===== src/rtl/calc_pkg.sv =====
// calc_pkg: shared types and constants for the calc_seq_p calculator.
// Holds the FSM state enum, status codes, keypad commands and a pow10 helper.
package calc_pkg;

    typedef enum logic [2:0] {
        S_ENTRY_A = 3'd0,
        S_OPSEL   = 3'd1,
        S_ENTRY_B = 3'd2,
        S_COMPUTE = 3'd3,
        S_SHOW    = 3'd4,
        S_ERROR   = 3'd5
    } calc_state_t;

    localparam logic [1:0] ST_ERR   = 2'b00;
    localparam logic [1:0] ST_BUSY  = 2'b01;
    localparam logic [1:0] ST_READY = 2'b10;

    localparam logic [3:0] CMD_ADD = 4'd10;
    localparam logic [3:0] CMD_SUB = 4'd11;
    localparam logic [3:0] CMD_MUL = 4'd12;
    localparam logic [3:0] CMD_DIV = 4'd13;
    localparam logic [3:0] CMD_EQ  = 4'd14;
    localparam logic [3:0] CMD_BS  = 4'd15;

    function automatic logic [63:0] pow10(input int n);
        logic [63:0] p;
        p = 64'd1;
        for (int i = 0; i < n; i++) p = p * 64'd10;
        return p;
    endfunction

endpackage


===== src/rtl/calc_seq_p_if.sv =====
// calc_seq_p_if: keypad command handshake plus display/status bundle.
// master = keypad/display side, slave = calculator.
interface calc_seq_p_if;
    logic [3:0] cmd;
    logic       cmd_valid;
    logic       cmd_ready;
    logic [1:0] status;
    logic [3:0] data;
    logic [3:0] pos;
    logic       data_valid;
    logic [2:0] state;

    modport master (
        output cmd, cmd_valid,
        input  cmd_ready, status, data, pos, data_valid, state
    );

    modport slave (
        input  cmd, cmd_valid,
        output cmd_ready, status, data, pos, data_valid, state
    );
endinterface


===== src/rtl/calc_bcd_scan.sv =====
// calc_bcd_scan: loads a binary value and emits NDIG BCD beats, LSD first.
// done is high in the cycle after the last beat, while data_valid drops.
module calc_bcd_scan #(
    parameter int NDIG  = 8,
    parameter int WIDTH = 27
) (
    input  logic             clock,
    input  logic             reset,
    input  logic             load,
    input  logic [WIDTH-1:0] value,
    output logic [3:0]       data,
    output logic [3:0]       pos,
    output logic             data_valid,
    output logic             done
);
    localparam int CW = $clog2(NDIG + 1);

    logic [WIDTH-1:0] shadow;
    logic [CW-1:0]    cnt;
    logic             active;

    assign done = active && (cnt == CW'(NDIG));

    always_ff @(posedge clock or posedge reset) begin
        if (reset) begin
            shadow     <= '0;
            cnt        <= '0;
            active     <= 1'b0;
            data       <= '0;
            pos        <= '0;
            data_valid <= 1'b0;
        end else if (load) begin
            shadow     <= value;
            cnt        <= '0;
            active     <= 1'b1;
            data_valid <= 1'b0;
        end else if (done) begin
            active     <= 1'b0;
            data_valid <= 1'b0;
        end else if (active) begin
            data       <= 4'(shadow % WIDTH'(10));
            pos        <= 4'(cnt);
            data_valid <= 1'b1;
            shadow     <= shadow / WIDTH'(10);
            cnt        <= cnt + 1'b1;
        end
    end
endmodule


===== src/rtl/calc_seq_p.sv =====
// calc_seq_p: keypad-driven decimal calculator with shift-add multiply.
// Define CALC_DIV_EN to build the restoring divider for command 13.
module calc_seq_p
    import calc_pkg::*;
#(
    parameter int NDIG    = 8,
    parameter int WIDTH   = 27,
    parameter int MUL_CYC = WIDTH
) (
    input  logic        clock,
    input  logic        reset,
    calc_seq_p_if.slave bus
);
    localparam logic [WIDTH-1:0] MAXV = WIDTH'(pow10(NDIG) - 64'd1);
    localparam logic [WIDTH-1:0] FULL = WIDTH'(pow10(NDIG - 1));
    localparam int CW = $clog2(MUL_CYC + 1);

    calc_state_t        st, c_st;
    logic [1:0]         status;
    logic [WIDTH-1:0]   a, b, acc, c_acc;
    logic [3:0]         op;
    logic [2*WIDTH-1:0] prod, mcand, pnext;
    logic [WIDTH-1:0]   mpl;
    logic [CW-1:0]      ccnt;
    logic               take, is_dig, is_op, op_bad, div0;
    logic               c_lda, c_ldop, c_ldb, c_err;
    logic               r_done, r_err, scan_ld, scan_done;
    logic [WIDTH-1:0]   dval, shift_in, acc_bs, r_val, scan_val;
    logic [WIDTH:0]     sum;

    assign take      = bus.cmd_valid && bus.cmd_ready;
    assign is_dig    = bus.cmd <= 4'd9;
    assign is_op     = bus.cmd >= CMD_ADD && bus.cmd <= CMD_DIV;
    assign dval      = WIDTH'(bus.cmd);
    assign shift_in  = (acc >= FULL) ? acc : (acc << 3) + (acc << 1) + dval;
    assign acc_bs    = acc / WIDTH'(10);
    assign sum       = {1'b0, a} + {1'b0, b};
    assign pnext     = prod + (mpl[0] ? mcand : '0);

`ifdef CALC_DIV_EN
    logic [WIDTH-1:0] rem, quo, qnext, rnext;
    logic [WIDTH:0]   rsh;

    assign op_bad = 1'b0;
    assign div0   = (op == CMD_DIV) && (acc == '0);
    assign rsh    = {rem, quo[WIDTH-1]};

    always_comb begin
        qnext = {quo[WIDTH-2:0], 1'b0};
        rnext = rsh[WIDTH-1:0];
        if (rsh >= {1'b0, b}) begin
            qnext = {quo[WIDTH-2:0], 1'b1};
            rnext = WIDTH'(rsh - {1'b0, b});
        end
    end

    always_ff @(posedge clock or posedge reset) begin
        if (reset) begin
            rem <= '0;
            quo <= '0;
        end else if (take && c_ldb) begin
            rem <= '0;
            quo <= a;
        end else if (st == S_COMPUTE) begin
            rem <= rnext;
            quo <= qnext;
        end
    end
`else
    assign op_bad = bus.cmd == CMD_DIV;
    assign div0   = 1'b0;
`endif

    // Command decode: what an accepted keypress does in each state.
    always_comb begin
        c_st   = st;
        c_acc  = acc;
        c_lda  = 1'b0;
        c_ldop = 1'b0;
        c_ldb  = 1'b0;
        c_err  = 1'b0;
        unique case (st)
            S_ENTRY_A, S_ENTRY_B: begin
                unique case (1'b1)
                    is_dig:            c_acc = shift_in;
                    bus.cmd == CMD_BS: c_acc = acc_bs;
                    bus.cmd == CMD_EQ: begin
                        if (st == S_ENTRY_B) begin
                            c_ldb = 1'b1;
                            c_st  = S_COMPUTE;
                            c_err = div0;
                        end
                    end
                    default: begin
                        if (st == S_ENTRY_B || op_bad) begin
                            c_err = 1'b1;
                        end else begin
                            c_lda  = 1'b1;
                            c_ldop = 1'b1;
                            c_acc  = '0;
                            c_st   = S_OPSEL;
                        end
                    end
                endcase
            end
            S_OPSEL: begin
                unique case (1'b1)
                    is_dig: begin
                        c_acc = dval;
                        c_st  = S_ENTRY_B;
                    end
                    is_op: begin
                        c_ldop = 1'b1;
                        c_err  = op_bad;
                    end
                    default: ;
                endcase
            end
            S_SHOW: begin
                unique case (1'b1)
                    is_dig: begin
                        c_acc = dval;
                        c_st  = S_ENTRY_A;
                    end
                    is_op: begin
                        c_err  = op_bad;
                        c_lda  = 1'b1;
                        c_ldop = 1'b1;
                        c_acc  = '0;
                        c_st   = S_OPSEL;
                    end
                    bus.cmd == CMD_BS: begin
                        c_acc = acc_bs;
                        c_st  = S_ENTRY_A;
                    end
                    default: ;
                endcase
            end
            default: ;
        endcase
    end

    always_comb begin
        r_done = 1'b0;
        r_err  = 1'b0;
        r_val  = '0;
        if (st == S_COMPUTE) begin
            unique case (1'b1)
                op == CMD_ADD: begin
                    r_done = 1'b1;
                    r_err  = sum > {1'b0, MAXV};
                    r_val  = sum[WIDTH-1:0];
                end
                op == CMD_SUB: begin
                    r_done = 1'b1;
                    r_err  = a < b;
                    r_val  = a - b;
                end
                op == CMD_MUL: begin
                    r_done = ccnt == CW'(MUL_CYC - 1);
                    r_err  = pnext > {{WIDTH{1'b0}}, MAXV};
                    r_val  = pnext[WIDTH-1:0];
                end
`ifdef CALC_DIV_EN
                op == CMD_DIV: begin
                    r_done = ccnt == CW'(WIDTH - 1);
                    r_val  = qnext;
                end
`endif
                default: ;
            endcase
        end
    end

    assign scan_ld  = (take && !c_err && c_st != S_COMPUTE) || (r_done && !r_err);
    assign scan_val = take ? c_acc : r_val;

    always_ff @(posedge clock or posedge reset) begin
        if (reset) begin
            st     <= S_ENTRY_A;
            status <= ST_READY;
            a      <= '0;
            b      <= '0;
            acc    <= '0;
            op     <= '0;
            prod   <= '0;
            mcand  <= '0;
            mpl    <= '0;
            ccnt   <= '0;
        end else if (take) begin
            st     <= c_err ? S_ERROR : c_st;
            status <= c_err ? ST_ERR : ST_BUSY;
            acc    <= c_acc;
            if (c_lda) a <= acc;
            if (c_ldop) op <= bus.cmd;
            if (c_ldb) begin
                b     <= acc;
                mpl   <= acc;
                mcand <= {{WIDTH{1'b0}}, a};
                prod  <= '0;
                ccnt  <= '0;
            end
        end else if (r_done) begin
            st     <= r_err ? S_ERROR : S_SHOW;
            status <= r_err ? ST_ERR : ST_BUSY;
            if (!r_err) acc <= r_val;
        end else if (st == S_COMPUTE) begin
            prod  <= pnext;
            mcand <= mcand << 1;
            mpl   <= mpl >> 1;
            ccnt  <= ccnt + 1'b1;
        end else if (scan_done) begin
            status <= ST_READY;
        end
    end

    calc_bcd_scan #(
        .NDIG (NDIG),
        .WIDTH(WIDTH)
    ) u_scan (
        .clock     (clock),
        .reset     (reset),
        .load      (scan_ld),
        .value     (scan_val),
        .data      (bus.data),
        .pos       (bus.pos),
        .data_valid(bus.data_valid),
        .done      (scan_done)
    );

    assign bus.status    = status;
    assign bus.cmd_ready = status == ST_READY;
    assign bus.state     = st;
endmodule

===== src/flat_wrapper.sv =====
// flat-port wrapper written by rule: the top's interface ports become plain ports
module calc_seq_p_flat import calc_pkg::*;
#(
    parameter int NDIG    = 8,
    parameter int WIDTH   = 27,
    parameter int MUL_CYC = WIDTH
)
  (clock, reset, bus_cmd, bus_cmd_valid, bus_cmd_ready, bus_status, bus_data, bus_pos, bus_data_valid, bus_state);
  calc_seq_p_if bus_i ();
  input  logic clock;
  input  logic reset;
  input wire logic [$bits(bus_i.cmd)-1:0] bus_cmd;
  input wire logic [$bits(bus_i.cmd_valid)-1:0] bus_cmd_valid;
  output wire logic [$bits(bus_i.cmd_ready)-1:0] bus_cmd_ready;
  output wire logic [$bits(bus_i.status)-1:0] bus_status;
  output wire logic [$bits(bus_i.data)-1:0] bus_data;
  output wire logic [$bits(bus_i.pos)-1:0] bus_pos;
  output wire logic [$bits(bus_i.data_valid)-1:0] bus_data_valid;
  output wire logic [$bits(bus_i.state)-1:0] bus_state;
  assign bus_i.cmd = bus_cmd;
  assign bus_i.cmd_valid = bus_cmd_valid;
  assign bus_cmd_ready = bus_i.cmd_ready;
  assign bus_status = bus_i.status;
  assign bus_data = bus_i.data;
  assign bus_pos = bus_i.pos;
  assign bus_data_valid = bus_i.data_valid;
  assign bus_state = bus_i.state;
  calc_seq_p #(.NDIG(NDIG), .WIDTH(WIDTH), .MUL_CYC(MUL_CYC)) u_core (.clock(clock), .reset(reset), .bus(bus_i));
endmodule

===== config.mk =====
export PLATFORM = ihp-sg13g2
export DESIGN_NAME = calc_seq_p_flat
export DESIGN_NICKNAME = d
export VERILOG_FILES = /design/src/rtl/calc_pkg.sv /design/src/rtl/calc_seq_p_if.sv /design/src/rtl/calc_bcd_scan.sv /design/src/rtl/calc_seq_p.sv /design/src/flat_wrapper.sv
export SDC_FILE = /design/constraint.sdc
export NUM_CORES = 1
export LEC_CHECK = 0
export BUFFER_PORTS_ARGS = -buffer_cell sg13g2_buf_4
export CAP_MARGIN = 20
export CORE_MARGIN = 17
export CORE_UTILIZATION = 55
export DETAILED_ROUTE_END_ITERATION = 8
export PLACE_DENSITY = 0.72
export SLEW_MARGIN = 15
export SYNTH_ARGS = -nofsm -noshare
export SYNTH_HDL_FRONTEND = slang
export SYNTH_SLANG_ARGS = --single-unit

===== constraint.sdc =====
create_clock -name clock -period 10 [get_ports clock]
set_input_delay 1 -clock clock [delete_from_list [all_inputs] [get_ports clock]]
set_output_delay 1 -clock clock [all_outputs]
set_load 0.01 [all_outputs]

==> flow_summary.ini, run 1 <==
[run_status]
outcome = completed

[clock_tree]
worst_setup_hold_path_clk_slew_ps = 20
cts_buffers = 43
cts_hold_repair.buffers = 0
cts_setup_buffers = 0
cts_tree = done
cts-resized-gates = 0
insertion_delay_ps = 280
cts.htree.levels = 3
clock_path_buffers = 3
cts_num_sinks = 271
clock_tree.root_cell = sg13g2_buf_16

[detailed_routing]
detail_route.wl_per_cell_um = 26.75
vias = 32305
detail_route.vias_per_cell = 7.041
wirelength_metal2_um = 58670
drt_pre_antenna_iters = 5
final_antenna_net_count = 0
detailroute.wirelength.metal4_um = 7949
postRouteWirelength_um = 122700
drt_iter0_markers = 2527
drcViolationCount = 0
metal3_wirelength_um = 55890

[grt]
gr-usage-all-layers_pct = 12.36
grt_pass1_vias = 30845
wire_length_of_the_first_global_routing_pass_um = 194600
antenna_found_initial = 0
pin_count_of_the_biggest_net_entering_global_routing = 9
grt_remaining_overflow = 0

[logic_synthesis]
yosys.area.top_type_share_pct = 23.66
synth_top_cells_by_area = sg13g2_dfrbpq_1 (24%), sg13g2_o21ai_1 (9.3%), sg13g2_nand2_1 (7.0%)
yosysUniqueCellTypes = 40
syn-num-nets = 4775
synth_area_sq_mm = 0.05612
synth_seq_area_share_pct = 23.66
yosysWarnings = 1
synth.largest_area_cell = sg13g2_dfrbpq_1
number_of_synthesized_register_bits = 271
number_of_instances_in_the_synthesized_netlist = 4768
postSynthAreaPerCell_sq_um = 11.77

[worst_setup_path]
path_delay_family = simple AND/OR/NAND/NOR gates
critical_path_required_ps = 10160
critical_path_fanouts_max = 8
crit_path_end_kind = register
cp_slowest_stage_delay_ps = 440
worst-path-buf-inv = 7
critical_path_arrival_ps = 7300
critPathLaunchType = register
critical_path.slowest_cell = sg13g2_a221oi_1
crit_path_kind = register to register
cpMostUsedCell = sg13g2_buf_1

[timing]
maxClockFrequency_mhz = 140.0
maxSlewHeadroom_pct = 68.49
setup_viol_count_final = 0
period_share_pct = 71.41
fanout_violations = 0
finalWorstPathRequiredPeriod_ps = 7141
slew_violations = 0
tns_ps = 0
timing_hold_violations_final = 0
grt_setup_unrepaired = no
fin_skew_ps = 12.37
worst_pin_slew_ps = 790.0

[floorplanning]
die_height_um = 353.4
top_level_ports = 22
die_w_um = 353.4
die-area_sq_mm = 0.1249
placementRows = 84
coreArea_sq_mm = 0.1012
well_tap_count = 0
starting_density_pct = 55.45

[final_layout]
area.growth.synth_to_final_pct = -1.102
final_layout_size_suffix_gt1_share_pct = 2.768
layout.cells.most_common = sg13g2_o21ai_1
final_nets = 4590
diodes = 0
layout.cells.most_common_list = sg13g2_o21ai_1 (573), sg13g2_nand2_1 (544), sg13g2_nor2_1 (473)

[placed_design]
routabilityCongestion = 0.5401
hpwl_reported_at_the_end_of_detailed_placement_um = 96420
buffer_ports.inserted = 21

[job]
cap_violations = 0

[hold_path]
hold_path_class = register to register
-- registers in the layout, indices dropped and copies added, names as in the netlist, 3 cells and up --
signal	count
u_core.b	27
u_core.u_scan.shadow	27
u_core.u_scan.cnt	4
u_core.u_scan.data	4
u_core.prod	54
u_core.op	4
u_core.a	27
u_core.u_scan.pos	4
u_core.acc	27
u_core.mcand	54
u_core.bus.state	3
u_core.ccnt	5
u_core.mpl	27
-- cell type report --
cell class / instances / area (sq um)
Fill cell: 6049 / 45700
Multi-Input combinational cell: 3617 / 35450
Sequential cell: 271 / 13280
Timing Repair Buffer: 462 / 3505
Clock buffer: 49 / 2223
Inverter: 188 / 1040
Clock inverter: 1 / 5.443
-- final timing paths --
kind	end	slack, ps	startpoint	depth (start not counted)
max	u_core.u_scan.data[1]	2860	u_core.u_scan.shadow[23]	36
min	u_core.mpl[24]	280	u_core.mpl[24]	2
max reg2reg	u_core.u_scan.data[1]	2860	u_core.u_scan.shadow[23]	36
min reg2reg	u_core.mpl[24]	280	u_core.mpl[24]	2
max in group asynchronous	u_core.u_scan.data[1]	7370	reset	9
min in group asynchronous	u_core.mcand[6]	1030	reset	2
-- tightest hold or removal path, stage by stage, from the launching register on --
cell and delay, ps:
sg13g2_dfrbpq_1 170, sg13g2_nand2_1 40, sg13g2_o21ai_1 40
-- cell usage after synthesis, drive strengths merged --
cell type    n
nor4        80
buf        692
or4         14
a221oi     126
nand3b      20
or2         45
or3         32
nor3       123
and2       123
and4        25
o21ai      573
xor2        63
a22oi      162
nor2       481
nor2b       68
nand4       59
a21oi      422
mux4         4
nand2b      98
mux2        77
inv        188
a21o        99
and3        35
nand3      170
xnor2      171
nand2      547
dfrbpq     271
-- metrics by stage --
step | setup WS, ps | instances | hold WS, ps | cell area (sq um) | utilization (%)
6_report | 2859 | 4588 | 283.6 | 55500 | 54.84
5_1_grt | 2308 | 4588 | 300.1 | 55500 | 54.84
4_1_cts | 3023 | 4588 | 286.1 | 55500 | 54.84
3_5_place_dp | 3050 | 4538 | 279.5 | 53270 | 52.64
3_3_place_gp | 3215 | 4538 | 273.1 | 53270 | 52.64
2_1_floorplan | 4217 | 4768 | 263.3 | 56120 | -
-- kinds of logic (layout without fill, tap and decap cells) --
logic type	count (synthesis)	after routing	synth area share, %
AO/OA/AOI/OAI	1382	1382	24.82
XOR/XNOR	234	234	6.053
multiplexers	81	81	2.761
flip-flops	271	271	23.66
buffers and inverters	880	700	13.17
AND/OR/NAND/NOR	1920	1920	29.54
-- metal layers --
metal   share of wire, %  up-vias  GRT usage, %
Metal1                 -    16088             -
Metal2                48    14890         29.89
Metal3                46     1301         20.03
Metal4               6.5       26        0.5462
Metal5              0.19        -             0
Power of run 1 is left out: the tool's default activity adds up to more than one toggle a clock period on the data nets, which glitch-free logic cannot reach.
==> run 2, diff against run 1 <==
==> constraint.sdc (replaced) <==
create_clock -name clock -period 6.88 [get_ports clock]
set_input_delay 0.688 -clock clock [delete_from_list [all_inputs] [get_ports clock]]
set_output_delay 0.688 -clock clock [all_outputs]
set_load 0.01 [all_outputs]
==> run 2 against run 1 <==
  * Die area did not move
  * Worst setup slack lost 2300 ps
  * Cell count up 0.28%
  * Non-clock buffer count increased by 13
  * Core utilization up 0.13 points
  * Clock skew increased by 17 ps
  * First-iteration DRC count rose by 1.3%
  * Routed wire length shrank 0.16%
  * Global-route usage about the same
==> flow_summary.ini, run 2 (synthesis results as in run 1) <==
[detailed_routing]
detail_route.wl_per_cell_um = 26.64
drcViolationCount = 0
drt_pre_antenna_iters = 5
drt_iter0_markers = 2560
postRouteWirelength_um = 122500
detail_route.vias_per_cell = 7.051
detailroute.wirelength.metal4_um = 6794
metal3_wirelength_um = 56420
vias = 32442
wirelength_metal2_um = 59140
final_antenna_net_count = 0

[floorplanning]
coreArea_sq_mm = 0.1012
die_height_um = 353.4
die_w_um = 353.4
well_tap_count = 0
die-area_sq_mm = 0.1249
placementRows = 84
top_level_ports = 22
starting_density_pct = 55.45

[clock_tree]
insertion_delay_ps = 290
clock_tree.root_cell = sg13g2_buf_16
clock_path_buffers = 3
cts_tree = done
cts.htree.levels = 3
cts_num_sinks = 271
worst_setup_hold_path_clk_slew_ps = 20
cts_buffers = 43

[timing]
maxSlewHeadroom_pct = 68.05
timing_hold_violations_final = 0
slew_violations = 0
fin_skew_ps = 28.90
worst_pin_slew_ps = 801.2
setup_viol_count_final = 0
fanout_violations = 0
maxClockFrequency_mhz = 157.0
finalWorstPathRequiredPeriod_ps = 6368
period_share_pct = 92.56
grt_setup_unrepaired = yes

[grt]
wire_length_of_the_first_global_routing_pass_um = 194900
grt_pass1_vias = 30892
antenna_found_initial = 0
pin_count_of_the_biggest_net_entering_global_routing = 9
gr-usage-all-layers_pct = 12.34
grt_remaining_overflow = 0

[worst_setup_path]
cpMostUsedCell = sg13g2_buf_1
cp_slowest_stage_delay_ps = 360
ff_to_ff_setup_slack_ps = 510
critical_path_fanouts_max = 8
critical_path_arrival_ps = 6530
critPathLaunchType = register
critical_path.slowest_cell = sg13g2_a221oi_1
crit_path_kind = register to register
crit_path_end_kind = register
critical_path_required_ps = 7040

[final_layout]
area.growth.synth_to_final_pct = -0.8665
final_nets = 4603
diodes = 0
layout.cells.most_common_list = sg13g2_o21ai_1 (573), sg13g2_nand2_1 (544), sg13g2_nor2_1 (472)
layout.cells.most_common = sg13g2_o21ai_1
final_core_density_pct = 54.97
largest_registers_ranked_by_flip_flop_count = u_core.mcand: 54 flops, u_core.prod: 54 flops
final_layout_size_suffix_gt1_share_pct = 3.043

[hold_path]
hold_path_class = register to register

[run_status]
outcome = completed

[placed_design]
routabilityCongestion = 0.5188
buffer_ports.inserted = 21
hpwl_reported_at_the_end_of_detailed_placement_um = 96620

[job]
cap_violations = 0
-- run 2: cell types whose count changed in the layout (fill, tap and decap cells not counted) --
cell | before | now
sg13g2_a21oi_1 | 412 | 411
sg13g2_a21oi_2 | 10 | 11
sg13g2_buf_1 | 441 | 446
sg13g2_buf_2 | 0 | 8
sg13g2_nor2_1 | 473 | 472
sg13g2_nor2_2 | 8 | 9
sg13g2_nor2b_1 | 63 | 61
sg13g2_nor2b_2 | 5 | 7
sg13g2_nor3_1 | 113 | 112
sg13g2_nor3_2 | 10 | 11
-- run 2: layout make-up --
| type | instances | area (sq um) |
|---|---|---|
| Timing Repair Buffer | 475 | 3614 |
| Clock inverter | 1 | 5.443 |
| Clock buffer | 49 | 2223 |
| Inverter | 188 | 1040 |
| Fill cell | 5965 | 45570 |
| Multi-Input combinational cell | 3617 | 35470 |
| Sequential cell | 271 | 13280 |
-- run 2: path summary, 6_finish.rpt --
check                                         startpoint                        to  depth (start not counted)
worst max-delay path            u_core.u_scan.shadow[26]   u_core.u_scan.shadow[1]                         35
min in group asynchronous                          reset           u_core.prod[13]                          2
worst min-delay path                       u_core.mpl[4]             u_core.mpl[4]                          2
worst min register to register             u_core.mpl[4]             u_core.mpl[4]                          2
worst max register to register  u_core.u_scan.shadow[26]   u_core.u_scan.shadow[1]                         35
max in group asynchronous                          reset  u_core.u_scan.shadow[10]                          8
-- run 2: worst max-delay path, delay by kind of cell, from the launching register on --
kind / cells / cell delay (ps)
compound gates: 13 / 2090
xor+xnor: 2 / 330
buf+inv: 6 / 950
flops: 1 / 280
mux: 2 / 290
simple gates: 12 / 2300
-- run 2: timing repair --
item	CTS	global route
setup buffers	0	10
hold endpoints to repair	0	0
hold buffers	0	0
resized for setup	0	5
endpoints found under the setup margin	0	9
-- run 2: through the flow --
step / cell area [sq um] / TNS [ps] / hold WS [ps] / std cells / worst slack (ps)
after floorplan: 56120 / 0 / 263.3 / 4768 / 1409
after CTS: 55530 / 0 / 286.3 / 4591 / 313.6
after global routing: 55630 / -13.39 / 299.5 / 4601 / -13.39
final: 55630 / 0 / 283.8 / 4601 / 511.8
after detailed placement: 53300 / 0 / 278.8 / 4541 / 336.2
after global placement: 53300 / 0 / 274.2 / 4541 / 499.2
-- run 2: layer usage --
layer / global-route usage, % / vias up / share of wire, %
Metal4: 0.1349 / 27 / 5.5
Metal1: - / 16110 / -
Metal3: 20.32 / 1281 / 46
Metal5: 0 / - / 0.16
Metal2: 29.83 / 15024 / 48
Power of run 2 is left out for the same reason.
==> run 3, diff against run 2 <==
--- a/config.mk
+++ b/config.mk
@@ -11,6 +11,7 @@
 export CORE_UTILIZATION = 55
 export DETAILED_ROUTE_END_ITERATION = 8
 export PLACE_DENSITY = 0.72
+export RECOVER_POWER = 50
 export SLEW_MARGIN = 15
 export SYNTH_ARGS = -nofsm -noshare
 export SYNTH_HDL_FRONTEND = slang
==> run 3 against run 2 <==
  * Global-route usage is the same
  * Routed wire length hardly changed
  * Critical path depth unchanged
  * Flip-flop and latch count stayed put
  * Register-to-register slack is essentially flat
  * First-iteration DRC count shrank 0.86%
  * Worst setup slack worse by 1.4 ps
  * Hold slack did not move
  * Sequential share of layout area hardly changed
  * Critical endpoint is now u_core.u_scan.shadow[0]
==> flow_summary.ini, run 3 (synthesis results as in run 1) <==
[detailed_routing]
drcViolationCount = 0
drt_pre_antenna_iters = 5
drt_iter0_markers = 2538
detail_route.wl_per_cell_um = 26.63
final_antenna_net_count = 0
detail_route.vias_per_cell = 7.054
vias = 32454
postRouteWirelength_um = 122500

[grt]
use_metal4_pct = 0.1349
globalRoutemetal2Util_pct = 29.83
global_route.usage.metal3_pct = 20.32
gr-usage-all-layers_pct = 12.34
grt_remaining_overflow = 0
pin_count_of_the_biggest_net_entering_global_routing = 9
antenna_found_initial = 0
layer_with_the_highest_usage = Metal2
grt_pass1_vias = 30892
wire_length_of_the_first_global_routing_pass_um = 194900

[timing]
finalWorstPathRequiredPeriod_ps = 6370
fin_skew_ps = 29.07
maxSlewHeadroom_pct = 69.24
worst_pin_slew_ps = 771.3
period_share_pct = 92.58
timing.final.ws_setup_ps = 510.4
grt_setup_unrepaired = yes
fanout_violations = 0
maxClockFrequency_mhz = 157.0
timing_hold_violations_final = 0
slew_violations = 0
setup_viol_count_final = 0
holdWs_ps = 283.8

[worst_setup_path]
cpMostUsedCell = sg13g2_buf_1
critical_path.slowest_cell = sg13g2_a221oi_1
cp_slowest_stage_delay_ps = 390
critical_path_required_ps = 7040
crit_path_end_kind = register
worst-path-buf-inv = 6
startpoint_of_the_lowest_slack_register_to_register_path = u_core.acc[25]
timing.critical_path.from = u_core.acc[25]
path_delay_family = compound AO/OA/AOI/OAI gates
crit_path_kind = register to register
critPathLaunchType = register
critical_path_fanouts_max = 8
critical_path_arrival_ps = 6530

[clock_tree]
cts_buffers = 43
clock_path_buffers = 3
insertion_delay_ps = 290
cts_num_sinks = 271
cts_tree = done
clock_tree.root_cell = sg13g2_buf_16
worst_setup_hold_path_clk_slew_ps = 30
cts.htree.levels = 3
cts_hold_repair.buffers = 0

[final_layout]
final_layout_size_suffix_gt1_share_pct = 2.673
fill_cells = 5972
layout.cells.most_common = sg13g2_o21ai_1
diodes = 0
area.growth.synth_to_final_pct = -1.022
largest_registers_ranked_by_flip_flop_count = u_core.mcand: 54 flops, u_core.prod: 54 flops
final_nets = 4603
layout.cells.most_common_list = sg13g2_o21ai_1 (573), sg13g2_nand2_1 (544), sg13g2_nor2_1 (472)

[floorplanning]
coreArea_sq_mm = 0.1012
top_level_ports = 22
die_height_um = 353.4
die_w_um = 353.4
well_tap_count = 0
die-area_sq_mm = 0.1249
placementRows = 84
starting_density_pct = 55.45

[hold_path]
min_from = u_core.mpl[4]
hold_path_class = register to register

[placed_design]
hpwl_reported_at_the_end_of_detailed_placement_um = 96620
routabilityCongestion = 0.5188
buffer_ports.inserted = 21
dp_worst_setup_slack_ps = 336.2

[job]
cap_violations = 0

[run_status]
outcome = completed
[run 3: final cells by class]
class | count | area (sq um) | share of cell area [%]
inverter | 188 | 1040 | 1.872
timing repair buffer | 475 | 3527 | 6.350
sequential | 271 | 13280 | 23.90
clock buffer | 49 | 2223 | 4.002
clock inverter | 1 | 5.443 | 0.009800
multi-input combinational | 3617 | 35470 | 63.86
[run 3: tightest hold or removal path, delay by kind of cell, from the launching register on]
family | cells | cell delay, ps
AND/OR/NAND/NOR | 1 | 40
AO/OA/AOI/OAI | 1 | 40
flip-flops | 1 | 170
[run 3: per-stage QoR]
stage / instances / TNS (ps) / util, % / area, sq um
2_1_floorplan: 4768 / 0 / - / 56120
3_3_place_gp: 4541 / 0 / 52.67 / 53300
3_5_place_dp: 4541 / 0 / 52.67 / 53300
4_1_cts: 4591 / 0 / 54.87 / 55530
5_1_grt: 4601 / -13.39 / 54.89 / 55540
6_report: 4601 / 0 / 54.89 / 55540
[run 3: final timing paths]
| kind | to | slack [ps] | cells after the start |
|---|---|---|---|
| worst min register to register | u_core.mpl[4] | 280 | 2 |
| worst max register to register | u_core.u_scan.shadow[0] | 510 | 35 |
| worst min-delay path | u_core.mpl[4] | 280 | 2 |
| worst max-delay path | u_core.u_scan.shadow[0] | 510 | 35 |
| max in group asynchronous | u_core.u_scan.shadow[10] | 4370 | 8 |
| min in group asynchronous | u_core.prod[13] | 970 | 2 |
[run 3: per-layer routing]
| metal | wire, um | up-vias | share of wire [%] |
|---|---|---|---|
| Metal1 | - | 16111 | - |
| Metal2 | 59200 | 15014 | 48 |
| Metal3 | 56490 | 1314 | 46 |
| Metal4 | 6789 | 15 | 5.5 |
| Metal5 | 62 | - | 0.051 |
[run 3: repair_timing]
action / 4_1_cts / 5_1_grt
gates resized for setup: 0 / 5
setup buffers: 0 / 10
setup endpoints to repair: 0 / 9
Power of run 3 is left out for the same reason.
